--- config.mk ---
export PLATFORM = ihp-sg13g2
export DESIGN_NAME = chan_demux
export DESIGN_NICKNAME = d
export VERILOG_FILES = /design/src/rtl/chan_demux_pkg.sv /design/src/rtl/chan_demux_slot.sv /design/src/rtl/chan_demux.sv
export SDC_FILE = /design/constraint.sdc
export NUM_CORES = 1
export LEC_CHECK = 0
export BUFFER_PORTS_ARGS = -buffer_cell sg13g2_buf_2
export CAP_MARGIN = 20
export CORE_ASPECT_RATIO = 1.2
export CORE_MARGIN = 20
export CORE_UTILIZATION = 35
export DETAILED_ROUTE_END_ITERATION = 8
export GPL_ROUTABILITY_DRIVEN = 0
export PLACE_DENSITY_LB_ADDON = 0.08
export SLEW_MARGIN = 15
export SYNTH_ARGS = -nofsm -noshare
export SYNTH_HDL_FRONTEND = slang
export SYNTH_SLANG_ARGS = --single-unit
--- constraint.sdc ---
create_clock -name clk -period 0.9 [get_ports clk]
set_input_delay 0.09 -clock clk [delete_from_list [all_inputs] [get_ports clk]]
set_output_delay 0.09 -clock clk [all_outputs]
set_load 0.01 [all_outputs]
--- src/rtl/chan_demux_pkg.sv ---
// Shared constants for the chan_demux word demultiplexer: routing mode
// encodings and default word/counter widths.
package chan_demux_pkg;

  localparam logic MODE_RR  = 1'b0;
  localparam logic MODE_SEL = 1'b1;

  localparam int DATA_W_DEF = 32;
  localparam int CNT_W_DEF  = 16;

endpackage

--- src/rtl/chan_demux_slot.sv ---
// One output channel of chan_demux: a one-deep holding register with
// load/retire/valid logic and, under CHAN_DEMUX_CNT_EN, a delivered-word counter.
module chan_demux_slot
  import chan_demux_pkg::*;
#(
  parameter int DATA_W = DATA_W_DEF,
  parameter int CNT_W  = CNT_W_DEF
) (
  input  logic              clk,
  input  logic              rst_n,
  input  logic              load,
  input  logic [DATA_W-1:0] in_data,
  input  logic              ready,
  output logic [DATA_W-1:0] data,
  output logic              valid,
  output logic [CNT_W-1:0]  cnt
);

  logic retire;
  assign retire = valid & ready;

  // NOTE: data is reset because the outputs must read 0 after reset; it is
  // otherwise only written on load, so it keeps its value after a retire.
  always_ff @(posedge clk or negedge rst_n) begin
    if (!rst_n) begin
      data  <= '0;
      valid <= 1'b0;
    end else begin
      // A load on the same cycle as a retire wins: the new word replaces the old.
      if (load) begin
        data  <= in_data;
        valid <= 1'b1;
      end else if (retire) begin
        valid <= 1'b0;
      end
    end
  end

`ifdef CHAN_DEMUX_CNT_EN
  logic [CNT_W-1:0] cnt_q;

  always_ff @(posedge clk or negedge rst_n) begin
    if (!rst_n) begin
      cnt_q <= '0;
    end else if (retire) begin
      cnt_q <= cnt_q + 1'b1;
    end
  end

  assign cnt = cnt_q;
`else
  assign cnt = '0;
`endif

endmodule

--- src/rtl/chan_demux.sv ---
// Registered 1-to-NUM_CH valid/ready word demultiplexer with round-robin or
// explicit-select routing. Optional per-channel counters: CHAN_DEMUX_CNT_EN.
module chan_demux
  import chan_demux_pkg::*;
#(
  parameter  int DATA_W = DATA_W_DEF,
  parameter  int NUM_CH = 2,
  parameter  int CNT_W  = CNT_W_DEF,
  localparam int SEL_W  = (NUM_CH > 1) ? $clog2(NUM_CH) : 1
) (
  input  logic                     clk,
  input  logic                     rst_n,
  input  logic                     mode,
  input  logic [DATA_W-1:0]        in_data,
  input  logic [SEL_W-1:0]         in_sel,
  input  logic                     in_valid,
  output logic                     in_ready,
  output logic [NUM_CH*DATA_W-1:0] out_data,
  output logic [NUM_CH-1:0]        out_valid,
  input  logic [NUM_CH-1:0]        out_ready,
  output logic [SEL_W-1:0]         rr_ptr,
  output logic                     sel_err,
  output logic [NUM_CH*CNT_W-1:0]  cnt_out
);

  localparam logic [SEL_W:0]   CH_LIMIT = (SEL_W + 1)'(NUM_CH);
  localparam logic [SEL_W-1:0] LAST_CH  = SEL_W'(NUM_CH - 1);

  logic [SEL_W-1:0]  tgt;
  logic              tgt_bad;
  logic [NUM_CH-1:0] tgt_hit;
  logic [NUM_CH-1:0] load;
  logic              accept;

  assign tgt     = (mode == MODE_SEL) ? in_sel : rr_ptr;
  assign tgt_bad = (mode == MODE_SEL) && ({1'b0, in_sel} >= CH_LIMIT);

  // NOTE: every always_comb output gets a default first so no latch is inferred.
  always_comb begin
    tgt_hit = '0;
    for (int k = 0; k < NUM_CH; k++) begin
      tgt_hit[k] = !tgt_bad && (tgt == SEL_W'(k));
    end
  end

  // Only the targeted channel can block, and a retiring word frees its slot
  // in the same cycle; an out-of-range select is always accepted and dropped.
  assign in_ready = ~|(tgt_hit & out_valid & ~out_ready);
  assign accept   = in_valid & in_ready;
  assign load     = accept ? tgt_hit : '0;

  // NOTE: sequential state uses non-blocking assignments only.
  always_ff @(posedge clk or negedge rst_n) begin
    if (!rst_n) begin
      rr_ptr  <= '0;
      sel_err <= 1'b0;
    end else begin
      sel_err <= accept & tgt_bad;
      if (accept && (mode == MODE_RR)) begin
        rr_ptr <= (rr_ptr == LAST_CH) ? '0 : rr_ptr + 1'b1;
      end
    end
  end

  for (genvar k = 0; k < NUM_CH; k++) begin : g_slot
    chan_demux_slot #(
      .DATA_W (DATA_W),
      .CNT_W  (CNT_W)
    ) u_slot (
      .clk     (clk),
      .rst_n   (rst_n),
      .load    (load[k]),
      .in_data (in_data),
      .ready   (out_ready[k]),
      .data    (out_data[k*DATA_W +: DATA_W]),
      .valid   (out_valid[k]),
      .cnt     (cnt_out[k*CNT_W +: CNT_W])
    );
  end

endmodule

--- ihp-sg13g2_excerpts/config.mk ---
# From ihp-sg13g2/config.mk (excerpt)
# A value set with ?= is a default, which the design's own settings replace.
export DONT_USE_CELLS += \
sg13g2_lgcp_1 \
sg13g2_sighold \
sg13g2_slgcp_1 \
sg13g2_dfrbp_2
export IO_PLACER_V ?= Metal2
export IO_PLACER_H ?= Metal3
export MIN_ROUTING_LAYER    ?= Metal2
export MAX_ROUTING_LAYER    ?= Metal5
--- ihp-sg13g2_excerpts/tech.lef ---
# From ihp-sg13g2/lef/sg13g2_tech.lef (excerpt)
LAYER Metal2
  TYPE ROUTING ;
  DIRECTION VERTICAL ;
  PITCH 0.48 ;
  WIDTH 0.20 ;
END Metal2
LAYER Metal3
  TYPE ROUTING ;
  DIRECTION HORIZONTAL ;
  PITCH 0.42 ;
  WIDTH 0.20 ;
END Metal3
LAYER Metal4
  TYPE ROUTING ;
  DIRECTION VERTICAL ;
  PITCH 0.48 ;
  WIDTH 0.20 ;
END Metal4
LAYER Metal5
  TYPE ROUTING ;
  DIRECTION HORIZONTAL ;
  PITCH 0.42 ;
  WIDTH 0.20 ;
END Metal5
# From ihp-sg13g2/lef/sg13g2_stdcell.lef (excerpt)
SITE CoreSite
  CLASS CORE ;
  SIZE 0.48 BY 3.78 ;
END CoreSite
--- ihp-sg13g2_excerpts/setRC.tcl ---
# From ihp-sg13g2/setRC.tcl (excerpt)
# kohm/um and pF/um, for estimates until the routed wires are extracted.
set_layer_rc -layer Metal2 -resistance 2.53519E-03 -capacitance 1.69121E-04
set_layer_rc -layer Metal3 -resistance 1.54329E-03 -capacitance 1.82832E-04
set_layer_rc -layer Metal4 -resistance 6.31424E-04 -capacitance 1.66454E-04
set_layer_rc -layer Metal5 -resistance 6.84051E-04 -capacitance 8.57431E-05
set_wire_rc -signal -resistance 2.07259E-03 -capacitance 1.73072E-04
set_wire_rc -clock -resistance 2.48603E-03 -capacitance 1.44812E-04
--- ihp-sg13g2_excerpts/cells.lib ---
/* Parts of the Liberty data used for synthesis and timing (excerpt, values as in the source).
   Cells: for some kinds of gate, the type with the most instances after synthesis (run 1). It also
   covers part of the worst setup path after layout (run 1). Some of that path's arcs have their
   delay table, with only the index points near the path's slews and loads. Where several tables fit
   an arc's edges, the slowest sets its delay; tables that set no delay on this path are left out.
   Everything else is left out. */
/* ihp-sg13g2/lib/sg13g2_stdcell_typ_1p20V_25C.lib */
library (sg13g2_stdcell_typ_1p20V_25C) {
  delay_model : table_lookup;
  capacitive_load_unit (1,pf);
  leakage_power_unit : "1pW";
  time_unit : "1ns";
  voltage_unit : "1V";
  nom_temperature : 25;
  nom_voltage : 1.2;
  operating_conditions (sg13g2_stdcell_typ_1p20V_25C) {
    process : 1;
    temperature : 25;
    voltage : 1.2;
  }
  lu_table_template (TIMING_DELAY_7x7ds1) {
    variable_1 : input_net_transition;
    variable_2 : total_output_net_capacitance;
  }
  cell (sg13g2_buf_1) {
    area : 7.2576;
    cell_leakage_power : 110.317;
    pin (X) {
      direction : "output";
      function : "A";
    }
    pin (A) {
      direction : "input";
      capacitance : 0.00226339;
    }
  }
  cell (sg13g2_buf_16) {
    area : 45.36;
    pin (X) {
      direction : "output";
      function : "A";
      timing () {
        related_pin : "A";
        timing_sense : positive_unate;
        timing_type : combinational;
        cell_rise (TIMING_DELAY_7x7ds1) {
          index_1 ("0.0186, 0.0966");
          index_2 ("0.001, 0.3744");
          values ( \
            "0.0559696, 0.129942", \
            "0.09361, 0.168776" \
          );
        }
      }
    }
    pin (A) {
      direction : "input";
      capacitance : 0.0170499;
    }
  }
  cell (sg13g2_buf_8) {
    area : 23.5872;
    pin (X) {
      direction : "output";
      function : "A";
      timing () {
        related_pin : "A";
        timing_sense : positive_unate;
        timing_type : combinational;
        cell_rise (TIMING_DELAY_7x7ds1) {
          index_1 ("0.0966, 0.174");
          index_2 ("0.001, 0.1872");
          values ( \
            "0.0936785, 0.167695", \
            "0.118276, 0.194256" \
          );
        }
      }
    }
    pin (A) {
      direction : "input";
      capacitance : 0.00856578;
    }
  }
  cell (sg13g2_dfrbpq_1) {
    area : 48.9888;
    cell_leakage_power : 510.516;
    pin (Q) {
      direction : "output";
      function : "IQ";
    }
    pin (CLK) {
      direction : "input";
      capacitance : 0.00276968;
    }
    pin (D) {
      direction : "input";
      capacitance : 0.00141962;
    }
    pin (RESET_B) {
      direction : "input";
      capacitance : 0.00508666;
    }
    ff (IQ,IQN) {
      clear : "RESET_B'";
      clocked_on : "CLK";
      next_state : "D";
    }
  }
  cell (sg13g2_dfrbpq_2) {
    area : 50.8032;
    pin (Q) {
      direction : "output";
      function : "IQ";
      timing () {
        related_pin : "CLK";
        timing_sense : non_unate;
        timing_type : rising_edge;
        cell_fall (TIMING_DELAY_7x7ds1) {
          index_1 ("0.0186, 0.0966, 0.174");
          index_2 ("0.001, 0.0468, 0.078");
          values ( \
            "0.166796, 0.229169, 0.264228", \
            "0.204373, 0.266674, 0.301771", \
            "0.229688, 0.291984, 0.327085" \
          );
        }
      }
    }
    pin (CLK) {
      direction : "input";
      capacitance : 0.00277906;
    }
    pin (D) {
      direction : "input";
      capacitance : 0.00142328;
    }
    pin (RESET_B) {
      direction : "input";
      capacitance : 0.00513072;
    }
    ff (IQ,IQN) {
      clear : "RESET_B'";
      clocked_on : "CLK";
      next_state : "D";
    }
  }
  cell (sg13g2_mux2_1) {
    area : 18.144;
    cell_leakage_power : 246.339;
    pin (X) {
      direction : "output";
      function : "(!S*A0)+(S*A1)";
      timing () {
        related_pin : "S";
        timing_sense : negative_unate;
        timing_type : combinational;
        when : "(A0 * !A1)";
        cell_fall (TIMING_DELAY_7x7ds1) {
          index_1 ("0.0186, 0.0966");
          index_2 ("0.001, 0.0234");
          values ( \
            "0.138607, 0.204684", \
            "0.171992, 0.237997" \
          );
        }
      }
    }
    pin (A0) {
      direction : "input";
      capacitance : 0.00278055;
    }
    pin (A1) {
      direction : "input";
      capacitance : 0.00288461;
    }
    pin (S) {
      direction : "input";
      capacitance : 0.00505031;
    }
  }
  cell (sg13g2_mux2_2) {
    area : 19.9584;
    pin (X) {
      direction : "output";
      function : "(!S*A0)+(S*A1)";
      timing () {
        related_pin : "A0";
        timing_sense : positive_unate;
        timing_type : combinational;
        cell_fall (TIMING_DELAY_7x7ds1) {
          index_1 ("0.0186, 0.0966");
          index_2 ("0.001, 0.0468, 0.078");
          values ( \
            "0.117344, 0.205617, 0.244768", \
            "0.150593, 0.239095, 0.278648" \
          );
        }
      }
    }
    pin (A0) {
      direction : "input";
      capacitance : 0.00277208;
    }
    pin (A1) {
      direction : "input";
      capacitance : 0.00287527;
    }
    pin (S) {
      direction : "input";
      capacitance : 0.00504218;
    }
  }
  cell (sg13g2_nand2b_1) {
    area : 9.072;
    cell_leakage_power : 128.618;
    pin (Y) {
      direction : "output";
      function : "!(!A_N*B)";
    }
    pin (A_N) {
      direction : "input";
      capacitance : 0.00224218;
    }
    pin (B) {
      direction : "input";
      capacitance : 0.00302537;
    }
  }
  cell (sg13g2_nor2b_1) {
    area : 9.072;
    cell_leakage_power : 130.258;
    pin (Y) {
      direction : "output";
      function : "!(A+!B_N)";
    }
    pin (A) {
      direction : "input";
      capacitance : 0.00292348;
    }
    pin (B_N) {
      direction : "input";
      capacitance : 0.00226593;
    }
  }
  cell (sg13g2_nor3_2) {
    area : 16.3296;
    pin (Y) {
      direction : "output";
      function : "!(A+B+C)";
      timing () {
        related_pin : "A";
        timing_sense : negative_unate;
        timing_type : combinational;
        cell_rise (TIMING_DELAY_7x7ds1) {
          index_1 ("0.0186, 0.0966");
          index_2 ("0.001, 0.0468, 0.078");
          values ( \
            "0.0698204, 0.274513, 0.411829", \
            "0.0948904, 0.301871, 0.439684" \
          );
        }
      }
    }
    pin (A) {
      direction : "input";
      capacitance : 0.00575969;
    }
    pin (B) {
      direction : "input";
      capacitance : 0.0057518;
    }
    pin (C) {
      direction : "input";
      capacitance : 0.00557185;
    }
  }
}
== Cells and area after synthesis (run 1), for the excerpt's cell types ==
{| class="wikitable"
|+ Cells by type
! library cell !! count !! area (sq um)
|-
| dfrbpq_1 || 67 || 3282.2
|-
| mux2_1 || 62 || 1124.9
|-
| buf_1 || 35 || 254.0
|-
| mux2_2 || 4 || 79.8
|-
| buf_8 || 3 || 70.8
|-
| nor2b_1 || 3 || 27.2
|-
| nand2b_1 || 2 || 18.1
|-
| nor3_2 || 1 || 16.3
|-
| types not in the excerpt (8) || 11 || 103.4
|-
| all cells || 188 || 4976.9
|}

== Slew, load and delay along the final worst setup path (run 1) ==
Loads are pin plus wire capacitance. Wire resistance can move a delay away from a plain table lookup.

* Path kind: register to register
* Launch clock arrival: 0.3282 ns

{| class="wikitable"
|+ Arc by arc
! library cell !! pins !! transitions !! wire delay to the input (ns) !! input slew (ns) !! load (pF) !! cell delay (ns) !! arrival at the output (ns)
|-
| dfrbpq_2 || CLK to Q || rise to fall || 0.0000 || 0.0334 || 0.0064 || 0.1813 || 0.5096
|-
| mux2_2 || A0 to X || fall to fall || 0.0000 || 0.0245 || 0.0180 || 0.1526 || 0.6622
|-
| nor3_2 || A to Y || fall to rise || 0.0002 || 0.0573 || 0.0220 || 0.1766 || 0.8389
|-
| buf_8 || A to X || rise to rise || 0.0003 || 0.1680 || 0.0724 || 0.1444 || 0.9836
|-
| buf_16 || A to X || rise to rise || 0.0024 || 0.0529 || 0.0588 || 0.0835 || 1.0696
|-
| mux2_1 || S to X || rise to fall || 0.0020 || 0.0292 || 0.0026 || 0.1479 || 1.2195
|}

* Data arrival time: 1.2195 ns
* Required time: 1.1122 ns
* Path slack: -0.1073 ns

==> results.toml, run 1 <==
[sta]
final_hold_viol_count = 0
relSlewSlack_pct = 90.9
drv_fanout = 1
setup-violations-final = 64
tightest_slew_ns = 0.228
finalMaxSlewViolations = 0
skew_ns = 0.00293
post-route-min-period_ns = 1.01
fmax_ghz = 0.993
timing.hold.ws_ns = 0.0396
finalSetupTns_ns = -5.09
fin_crit_sh_pct = 112
setup_ws_ns = -0.107
rsz0062_at_grt = "yes"

[detailed_routing]
totalWireLength_um = 11100
drt-initial-drc-count = 38
vias = 1843
ant_nets = 0
first_pass_iters = 4
wl_per_cell_um = 28.4
via_per_inst = 4.71
drc = 0

[cts]
cts_inserted_buffers = 17
root_buffer = "buf_4"
cts.sinks = 67
ctsHtreeMaxLevel = 4
path_clk_slew_ns = 0.03
cts_tree = "done"
clk_latency_ns = 0.33
cts_buffer_depth = 2

[die]
dieArea_um2 = 25400
fp-row-count = 33
design.portCount = 140
die_y_um = 171
core_area_um2 = 13500
nWellTaps = 0
start_util_pct = 36.8
die_w_um = 149

[global_route]
grt_remaining_overflow = 0
grt_max_degree = 17
grt.total_usage_pct = 6.17
antenna_found_initial = 0
grt_pass1_wl_um = 16300
grt_pass1_vias = 2203

[yosys]
synth-seq-cells = 67
synth.cell_area_um2 = 4980
synth_area_per_cell_um2 = 26.5
synth.top_cell.area_share_pct = 65.9
ys_types = 16
synth.area.top_cells = "dfrbpq_1 66%, mux2_1 23%, buf_1 5.1%"
syn_inst = 188
ys_warn_count = 1
yosysTopAreaCell = "dfrbpq_1"
ys_seq_area_share_pct = 65.9

[setup_path]
cp_data_arrival_time_ns = 1.22
start_kind = "flip-flop"
crit_fanout = 8
crit_path_end_kind = "flip-flop"
worst-setup-path-type = "flip-flop to flip-flop"
crit_required_ns = 1.11

[layout]
fin_nets = 417
diodes = 0
finalInstanceArea_um2 = 7530
fin_util_pct = 55.6
area_growth_pct = 51.2
drive_gt1_share_pct = 40.2
fillers = 720
stdcell_count = 391

[status]
run_status = "finished, violations left"
violations = "max-fanout violations, negative setup slack"

[placement]
dp_cells = 316
portBuffers = 106
dp_slack_ns = -0.113
dp_hpwl_um = 8650
place_area_um2 = 6210

[hold_path]
hold_path_class = "primary input to flip-flop"

[pwr]
ir_drop_uv = 14100
p_leak_nw = 443
power_mw = 10.4
cellPowerDensity_nw_per_um2 = 1380

[flow_run]
drv_cap = 0
## what timing repair did
action	CTS	global route
resized for setup	18	2
hold endpoints to repair	68	0
endpoints found under the setup margin	56	65
pin swaps	1	1
setup buffers	6	3
hold buffers	34	0
## logic make-up (layout without fill, tap and decap cells)
| group | Yosys count | count (layout) | synth area share, % |
|---|---|---|---|
| other cells | 1 | 33 | 0.146 |
| compound gates | 2 | 2 | 0.365 |
| mux | 66 | 66 | 24.2 |
| simple gates | 9 | 9 | 1.75 |
| flops | 67 | 67 | 65.9 |
| buf+inv | 43 | 214 | 7.58 |
## cell usage in the layout, fill, tap and decap left out
master	count
a21oi_1	1
buf_1	16
buf_16	4
buf_2	114
buf_4	3
buf_8	29
dfrbpq_1	65
dfrbpq_2	2
dlygate4sd3_1	34
inv_1	14
mux2_1	62
mux2_2	4
nand2_1	1
nand2b_1	2
nand3_1	2
nor2b_1	3
nor3_2	1
o21ai_1	1
tielo	33
## cell type report
cell class | instances | area [µm²] | share of cell area, %
sequential | 67 | 3290 | 43.7
timing repair buffer | 181 | 2210 | 29.3
multi-input combinational | 77 | 1310 | 17.4
clock buffer | 19 | 406 | 5.40
tie | 33 | 240 | 3.18
clock inverter | 13 | 70.8 | 0.940
inverter | 1 | 5.44 | 0.0723
## worst paths after layout
path                                                start                   endpoint  slack [ns]  cells past startpoint
worst min-delay path                             in_valid                     rr_ptr        0.04                      4
worst max register to register                     rr_ptr  g_slot[0].u_slot.data[10]       -0.11                      5
worst min register to register  g_slot[0].u_slot.data[21]  g_slot[0].u_slot.data[21]        0.32                      1
min in group asynchronous                           rst_n   g_slot[0].u_slot.data[4]        0.37                      2
max in group asynchronous                           rst_n  g_slot[1].u_slot.data[30]        0.20                      4
worst max-delay path                               rr_ptr  g_slot[0].u_slot.data[10]       -0.11                      5
## synthesized netlist by cell type (all sizes together)
library cell,number
nand2,1
nor2b,3
a21oi,1
dfrbpq,67
nor3,1
o21ai,1
mux2,66
tielo,1
nand2b,2
buf,42
nand3,2
inv,1
## metal layers
metal	track usage, %	wire length (µm)
Metal5	0	0
Metal4	0	28
Metal3	10.2	5160
Metal2	15.0	5920
## worst max-delay path, stage by stage, from the launching register on
cell and delay [ns]:
dfrbpq_2 0.18, mux2_2 0.15, nor3_2 0.18, buf_8 0.14, buf_16 0.08, mux2_1 0.15
## state kept, by name (all words and copies together), names as in the netlist
name / cells
g_slot.u_slot.data: 64
rr_ptr: 1
g_slot.u_slot.valid: 2
## report_power, final
part | switching (mW) | internal, mW
logic | 0.930 | 1.47
registers | 0.331 | 5.37
clock network | 0.843 | 1.41
Power figures use the tool's default switching activity.
==> inputs of run 2 (changes only) <==
- CORE_ASPECT_RATIO: 1.2 -> not set
- REMOVE_ABC_BUFFERS: not set -> 1
==> run 2 against run 1 <==
- the run still ends with max-fanout violations, negative setup slack unresolved
- combinational power decreased by 2%
- via count increased by 3.8%
- sequential share of layout area increased by 0.54 points
- critical path type is now flip-flop to primary output
==> results.toml, run 2 (synthesis results as in run 1) <==
[pwr]
switching_share_pct = 20.4
cellPowerDensity_nw_per_um2 = 1380
p_leak_nw = 449
power_switching_mw = 2.09
pwr-share-comb_pct = 22.9
clock_power_share_pct = 21.7
power.internal_mw = 8.18
ir_drop_uv = 19100
power_frac_seq_pct = 55.5

[die]
nWellTaps = 0
dieArea_um2 = 25400
start_util_pct = 36.9
design.portCount = 140
fp-row-count = 30
die_w_um = 159
die_y_um = 159
core_area_um2 = 13500

[sta]
relSlewSlack_pct = 92.6
post-route-min-period_ns = 1.06
setup-violations-final = 63
drv_fanout = 1
setup_ws_ns = -0.155
fin_crit_sh_pct = 117
finalMaxSlewViolations = 0
fmax_ghz = 0.948
tightest_slew_ns = 0.187
skew_ns = 0.00334
rsz0062_at_grt = "yes"
final_hold_viol_count = 0

[layout]
stdcell_count = 389
area_growth_pct = 49.3
top_register = "g_slot.u_slot.data"
final_cell_mix = "115 x buf_2, 66 x dfrbpq_1, 62 x mux2_1, 34 x dlygate4sd3_1, 33 x tielo"
fin_nets = 417
diodes = 0
top_regs = "g_slot.u_slot.data (64), g_slot.u_slot.valid (2), rr_ptr (1)"
largest_register_ffs = 64
final_common_cell = "buf_2"
fillers = 703
drive_gt1_share_pct = 40.1

[global_route]
grt_pass1_vias = 2267
grt.total_usage_pct = 6.02
grt_max_degree = 17
grt_pass1_wl_um = 16400
grt_remaining_overflow = 0
antenna_found_initial = 0

[hold_path]
min_from = "out_ready[0]"
hold_path_class = "primary input to flip-flop"
worstHoldPathCells = 3
hold_end = "g_slot[0].u_slot.valid"

[placement]
dp_slack_ns = -0.0894
dp_cells = 317
portBuffers = 106
dp_hpwl_um = 8530

[setup_path]
crit-reg2reg-launch = "rr_ptr"
start_kind = "flip-flop"
r2r_setup_slack_ns = -0.13
cp_data_arrival_time_ns = 0.97
crit_fanout = 2
r2r-end = "g_slot[0].u_slot.data[7]"
rr_worst_depth = 7
crit_path_end_kind = "primary output"
crit_required_ns = 0.81
worst-setup-path-type = "flip-flop to primary output"

[detailed_routing]
vias = 1913
wl_per_cell_um = 28.2
totalWireLength_um = 11000
ant_nets = 0
drt-initial-drc-count = 16
first_pass_iters = 4
via_per_inst = 4.92
drc = 0

[flow_run]
drv_cap = 0

[cts]
ctsHtreeMaxLevel = 4
cts_buffer_depth = 2
clk_latency_ns = 0.33
cts_tree = "done"
cts.sinks = 67
path_clk_slew_ns = 0.03
root_buffer = "buf_4"
cts_inserted_buffers = 17

[status]
run_status = "finished, violations left"
violations = "max-fanout violations, negative setup slack"
run 2: cell types whose count changed in the layout (fill, tap and decap cells not counted):
cell,before,now
dfrbpq_2,2,1
buf_8,29,31
buf_16,4,1
buf_1,16,14
buf_2,114,115
dfrbpq_1,65,66
run 2: critical path, cell delays in order (launching register included):
cell	delay (ns)
dfrbpq_2	0.19
mux2_2	0.11
buf_2	0.08
mux2_2	0.18
buf_8	0.08
run 2: final cells by class:
cell class | instances | area [µm²] | area share (%)
tie cells | 33 | 240 | 3.22
clock buffers | 17 | 392 | 5.27
inverters | 1 | 5.44 | 0.0733
clock inverters | 13 | 70.8 | 0.952
multi-input cells | 77 | 1310 | 17.6
flip-flops and latches | 67 | 3280 | 44.2
repair buffers | 181 | 2130 | 28.6
run 2: what timing repair did:
action | 4_1_cts | 5_1_grt
hold endpoints to repair | 65 | 4
gates cloned | 0 | 0
hold buffers | 33 | 1
setup endpoints to repair | 56 | 66
pin swaps | 1 | 0
resized for setup | 6 | 5
setup buffers | 6 | 2
run 2: how the worst max path moves through the flow:
stage | startpoint | to | slack, ns
2_1_floorplan | rr_ptr | g_slot[1].u_slot.data[0] | -0.93
3_3_place_gp | mode | g_slot[0].u_slot.data[14] | -0.09
3_5_place_dp | mode | g_slot[0].u_slot.data[22] | -0.09
4_1_cts | rr_ptr | in_ready | -0.18
5_1_grt | rr_ptr | in_ready | -0.21
6_report | rr_ptr | in_ready | -0.16
run 2: power groups by stage:
stage                     clock network [mW]  logic (mW)  registers (mW)
final                                   2.22        2.35            5.70
after global routing                    2.39        2.55            5.79
after CTS                               2.30        2.36            5.71
after detailed placement                   0        2.20            5.73
after global placement                     0        2.19            5.74
after floorplan                            0       0.803            5.89
run 2: per-stage QoR:
step	setup TNS (ns)	power [mW]	cell area [µm²]	utilization [%]	hold slack, ns
6_report	-6.01	10.3	7430	55.0	0.000307
3_5_place_dp	-2.62	7.93	6240	46.2	0.289
3_3_place_gp	-2.43	7.93	6240	46.2	0.288
2_1_floorplan	-51.85	6.69	4840	-	0.187
5_1_grt	-10.17	10.7	7430	55.0	-0.00128
4_1_cts	-7.02	10.4	7360	54.5	-0.0306
run 2: per-layer routing:
layer / track usage (%) / routed length [µm] / vias up
Metal1: - / - / 1020
Metal2: 13.5 / 5440 / 889
Metal3: 10.9 / 5510 / 4
Metal4: 0 / 13 / 0
Metal5: 0 / 0 / -
==> inputs of run 3 (changes only) <==
- SYNTH_HIERARCHICAL: not set -> 1
==> run 3 against run 2 <==
- the flow still finishes with violations (max-fanout violations, negative setup slack)
- sequential share of layout area down 0.85 points
- flip-flop and latch count unchanged
- global-route usage about the same
==> results.toml, run 3 <==
[status]
run_status = "finished, violations left"
violations = "max-fanout violations, negative setup slack"

[global_route]
antenna_found_initial = 0
grt_max_degree = 17
grt_remaining_overflow = 0
grt.total_usage_pct = 5.98
grt_pass1_wl_um = 16800
grt_pass1_vias = 2265

[layout]
top_register = "g_slot.u_slot/data"
fin_nets = 427
final_common_cell = "buf_2"
diodes = 0
top_regs = "g_slot.u_slot/data (64), g_slot.u_slot/valid (2), rr_ptr (1)"
area_growth_pct = 44.6
fin_util_pct = 53.0
drive_gt1_share_pct = 39.8
largest_register_ffs = 64
stdcell_count = 399
final_cell_mix = "115 x buf_2, 67 x dfrbpq_1, 59 x mux2_1, 35 x dlygate4sd3_1, 33 x tielo"

[die]
start_util_pct = 36.6
design.portCount = 140
fp-row-count = 31
die_w_um = 162
die_y_um = 162
nWellTaps = 0
core_area_um2 = 14300
dieArea_um2 = 26300

[cts]
cts_inserted_buffers = 17
cts.sinks = 67
cts_buffer_depth = 2
path_clk_slew_ns = 0.03
root_buffer = "buf_4"
cts_tree = "done"
ctsHtreeMaxLevel = 4
clk_latency_ns = 0.33

[detailed_routing]
first_pass_iters = 4
drc = 0
wl_per_cell_um = 28.4
via_per_inst = 4.71
drt-initial-drc-count = 88
vias = 1881
totalWireLength_um = 11300
ant_nets = 0

[setup_path]
start_kind = "flip-flop"
r2r-end = "g_slot[1].u_slot/data[5]"
worst-setup-path-type = "flip-flop to primary output"
crit-reg2reg-launch = "rr_ptr"
crit_required_ns = 0.81
crit_start = "rr_ptr"
cp_data_arrival_time_ns = 0.95
crit_fanout = 2
crit_path_end_kind = "primary output"
rr_worst_depth = 6
r2r_setup_slack_ns = -0.10

[hold_path]
hold_path_class = "primary input to flip-flop"
worstHoldPathCells = 4
hold_end = "rr_ptr"
min_from = "in_valid"

[pwr]
ir_drop_uv = 10000
power_mw = 10.4
cellPowerDensity_nw_per_um2 = 1370
p_leak_nw = 489

[yosys]
syn_inst = 190
synth.most_common_cell = "dfrbpq_1"
netlist_top_cells_count = "67 x dfrbpq_1, 59 x mux2_1, 33 x buf_1, 8 x buf_16, 7 x mux2_2"
synth-seq-cells = 67
synth-main-ff-cell = "dfrbpq_1"
synthMuxAreaShare_pct = 23.1
synth_area_per_cell_um2 = 27.6
synth-compound-area-share_pct = 0.659
synth.cell_area_um2 = 5230
synth.area.top_cells = "dfrbpq_1 63%, mux2_1 20%, buf_16 6.9%"
synthSimpleGateAreaFrac_pct = 1.39
synth.top_cell.area_share_pct = 62.7
ys_types = 15
yosysTopAreaCell = "dfrbpq_1"
ys_seq_area_share_pct = 62.7
synth_comb_area_leader = "multiplexers"
synth_xor_xnor_area_share_pct = 0
ys_warn_count = 5

[sta]
setup_ws_ns = -0.143
post-route-min-period_ns = 1.04
skew_ns = 0.00377
fmax_ghz = 0.958
drv_fanout = 1
rsz0062_at_grt = "yes"
fin_crit_sh_pct = 116
tightest_slew_ns = 0.247
finalSetupTns_ns = -4.67
final_hold_viol_count = 0
finalMaxSlewViolations = 0
setup-violations-final = 64
relSlewSlack_pct = 90.1

[flow_run]
drv_cap = 0

[placement]
dp_cells = 324
dp_hpwl_um = 8700
portBuffers = 106
-- run 3: cell types whose count changed after synthesis, moves of 2 or more --
cell and delta:
a21o_1 +2, buf_4 -2, buf_2 -2, buf_8 -3, buf_16 +8, mux2_2 +3, tielo +2, mux2_1 -3
buf_1 -2
-- run 3: per-layer routing --
layer	part of all wire (%)	wire [µm]	GRT usage, %
Metal5	0	0	0
Metal2	52	5900	14.1
Metal4	0.30	34	0
Metal3	48	5400	10.2
-- run 3: stage by stage --
stage	setup WS [ns]	hold WS, ns	area (µm²)
final	-0.143	0.0451	7570
after global placement	-0.0754	0.289	6280
after global routing	-0.208	0.0475	7570
after floorplan	-0.947	0.187	4850
after detailed placement	-0.0885	0.289	6280
after CTS	-0.157	0.0327	7530
-- run 3: repair_timing --
item | CTS | global route
hold buffers | 35 | 0
setup endpoints to repair | 53 | 66
resized for setup | 19 | 2
setup buffers | 8 | 2
pin swaps | 2 | 0
hold endpoints to repair | 67 | 0
-- run 3: power by group --
| part | switching, mW | internal, mW | total (mW) |
|---|---|---|---|
| Combinational | 0.944 | 1.50 | 2.44 |
| Sequential | 0.322 | 5.36 | 5.69 |
| Clock | 0.858 | 1.38 | 2.24 |
| Total | 2.12 | 8.24 | 10.4 |
-- run 3: worst max path at each step --
stage,depth (start not counted),slack (ns),endpoint
after floorplan,3,-0.95,g_slot[0].u_slot/data[29]
after global placement,6,-0.08,g_slot[0].u_slot/data[18]
after detailed placement,6,-0.09,g_slot[0].u_slot/data[9]
after CTS,4,-0.16,in_ready
after global routing,4,-0.21,in_ready
final,4,-0.14,in_ready
-- run 3: cell families after synthesis --
logic type,count (synthesis)
AO/OA/AOI/OAI,3
other,3
AND/OR/NAND/NOR,8
buffers and inverters,43
multiplexers,66
flip-flops,67
-- run 3: cell type report --
class / count / area [µm²]
Sequential cell: 67 / 3280
Fill cell: 766 / 6720
Inverter: 2 / 10.9
Multi-Input combinational cell: 77 / 1320
Clock buffer: 17 / 392
Tie cell: 33 / 240
Timing Repair Buffer: 190 / 2260
Clock inverter: 13 / 70.8
-- run 3: worst max-delay path, stage by stage (launching register included) --
cell and delay (ns):
dfrbpq_1 0.19, mux2_2 0.11, buf_1 0.07, mux2_1 0.16, buf_2 0.09
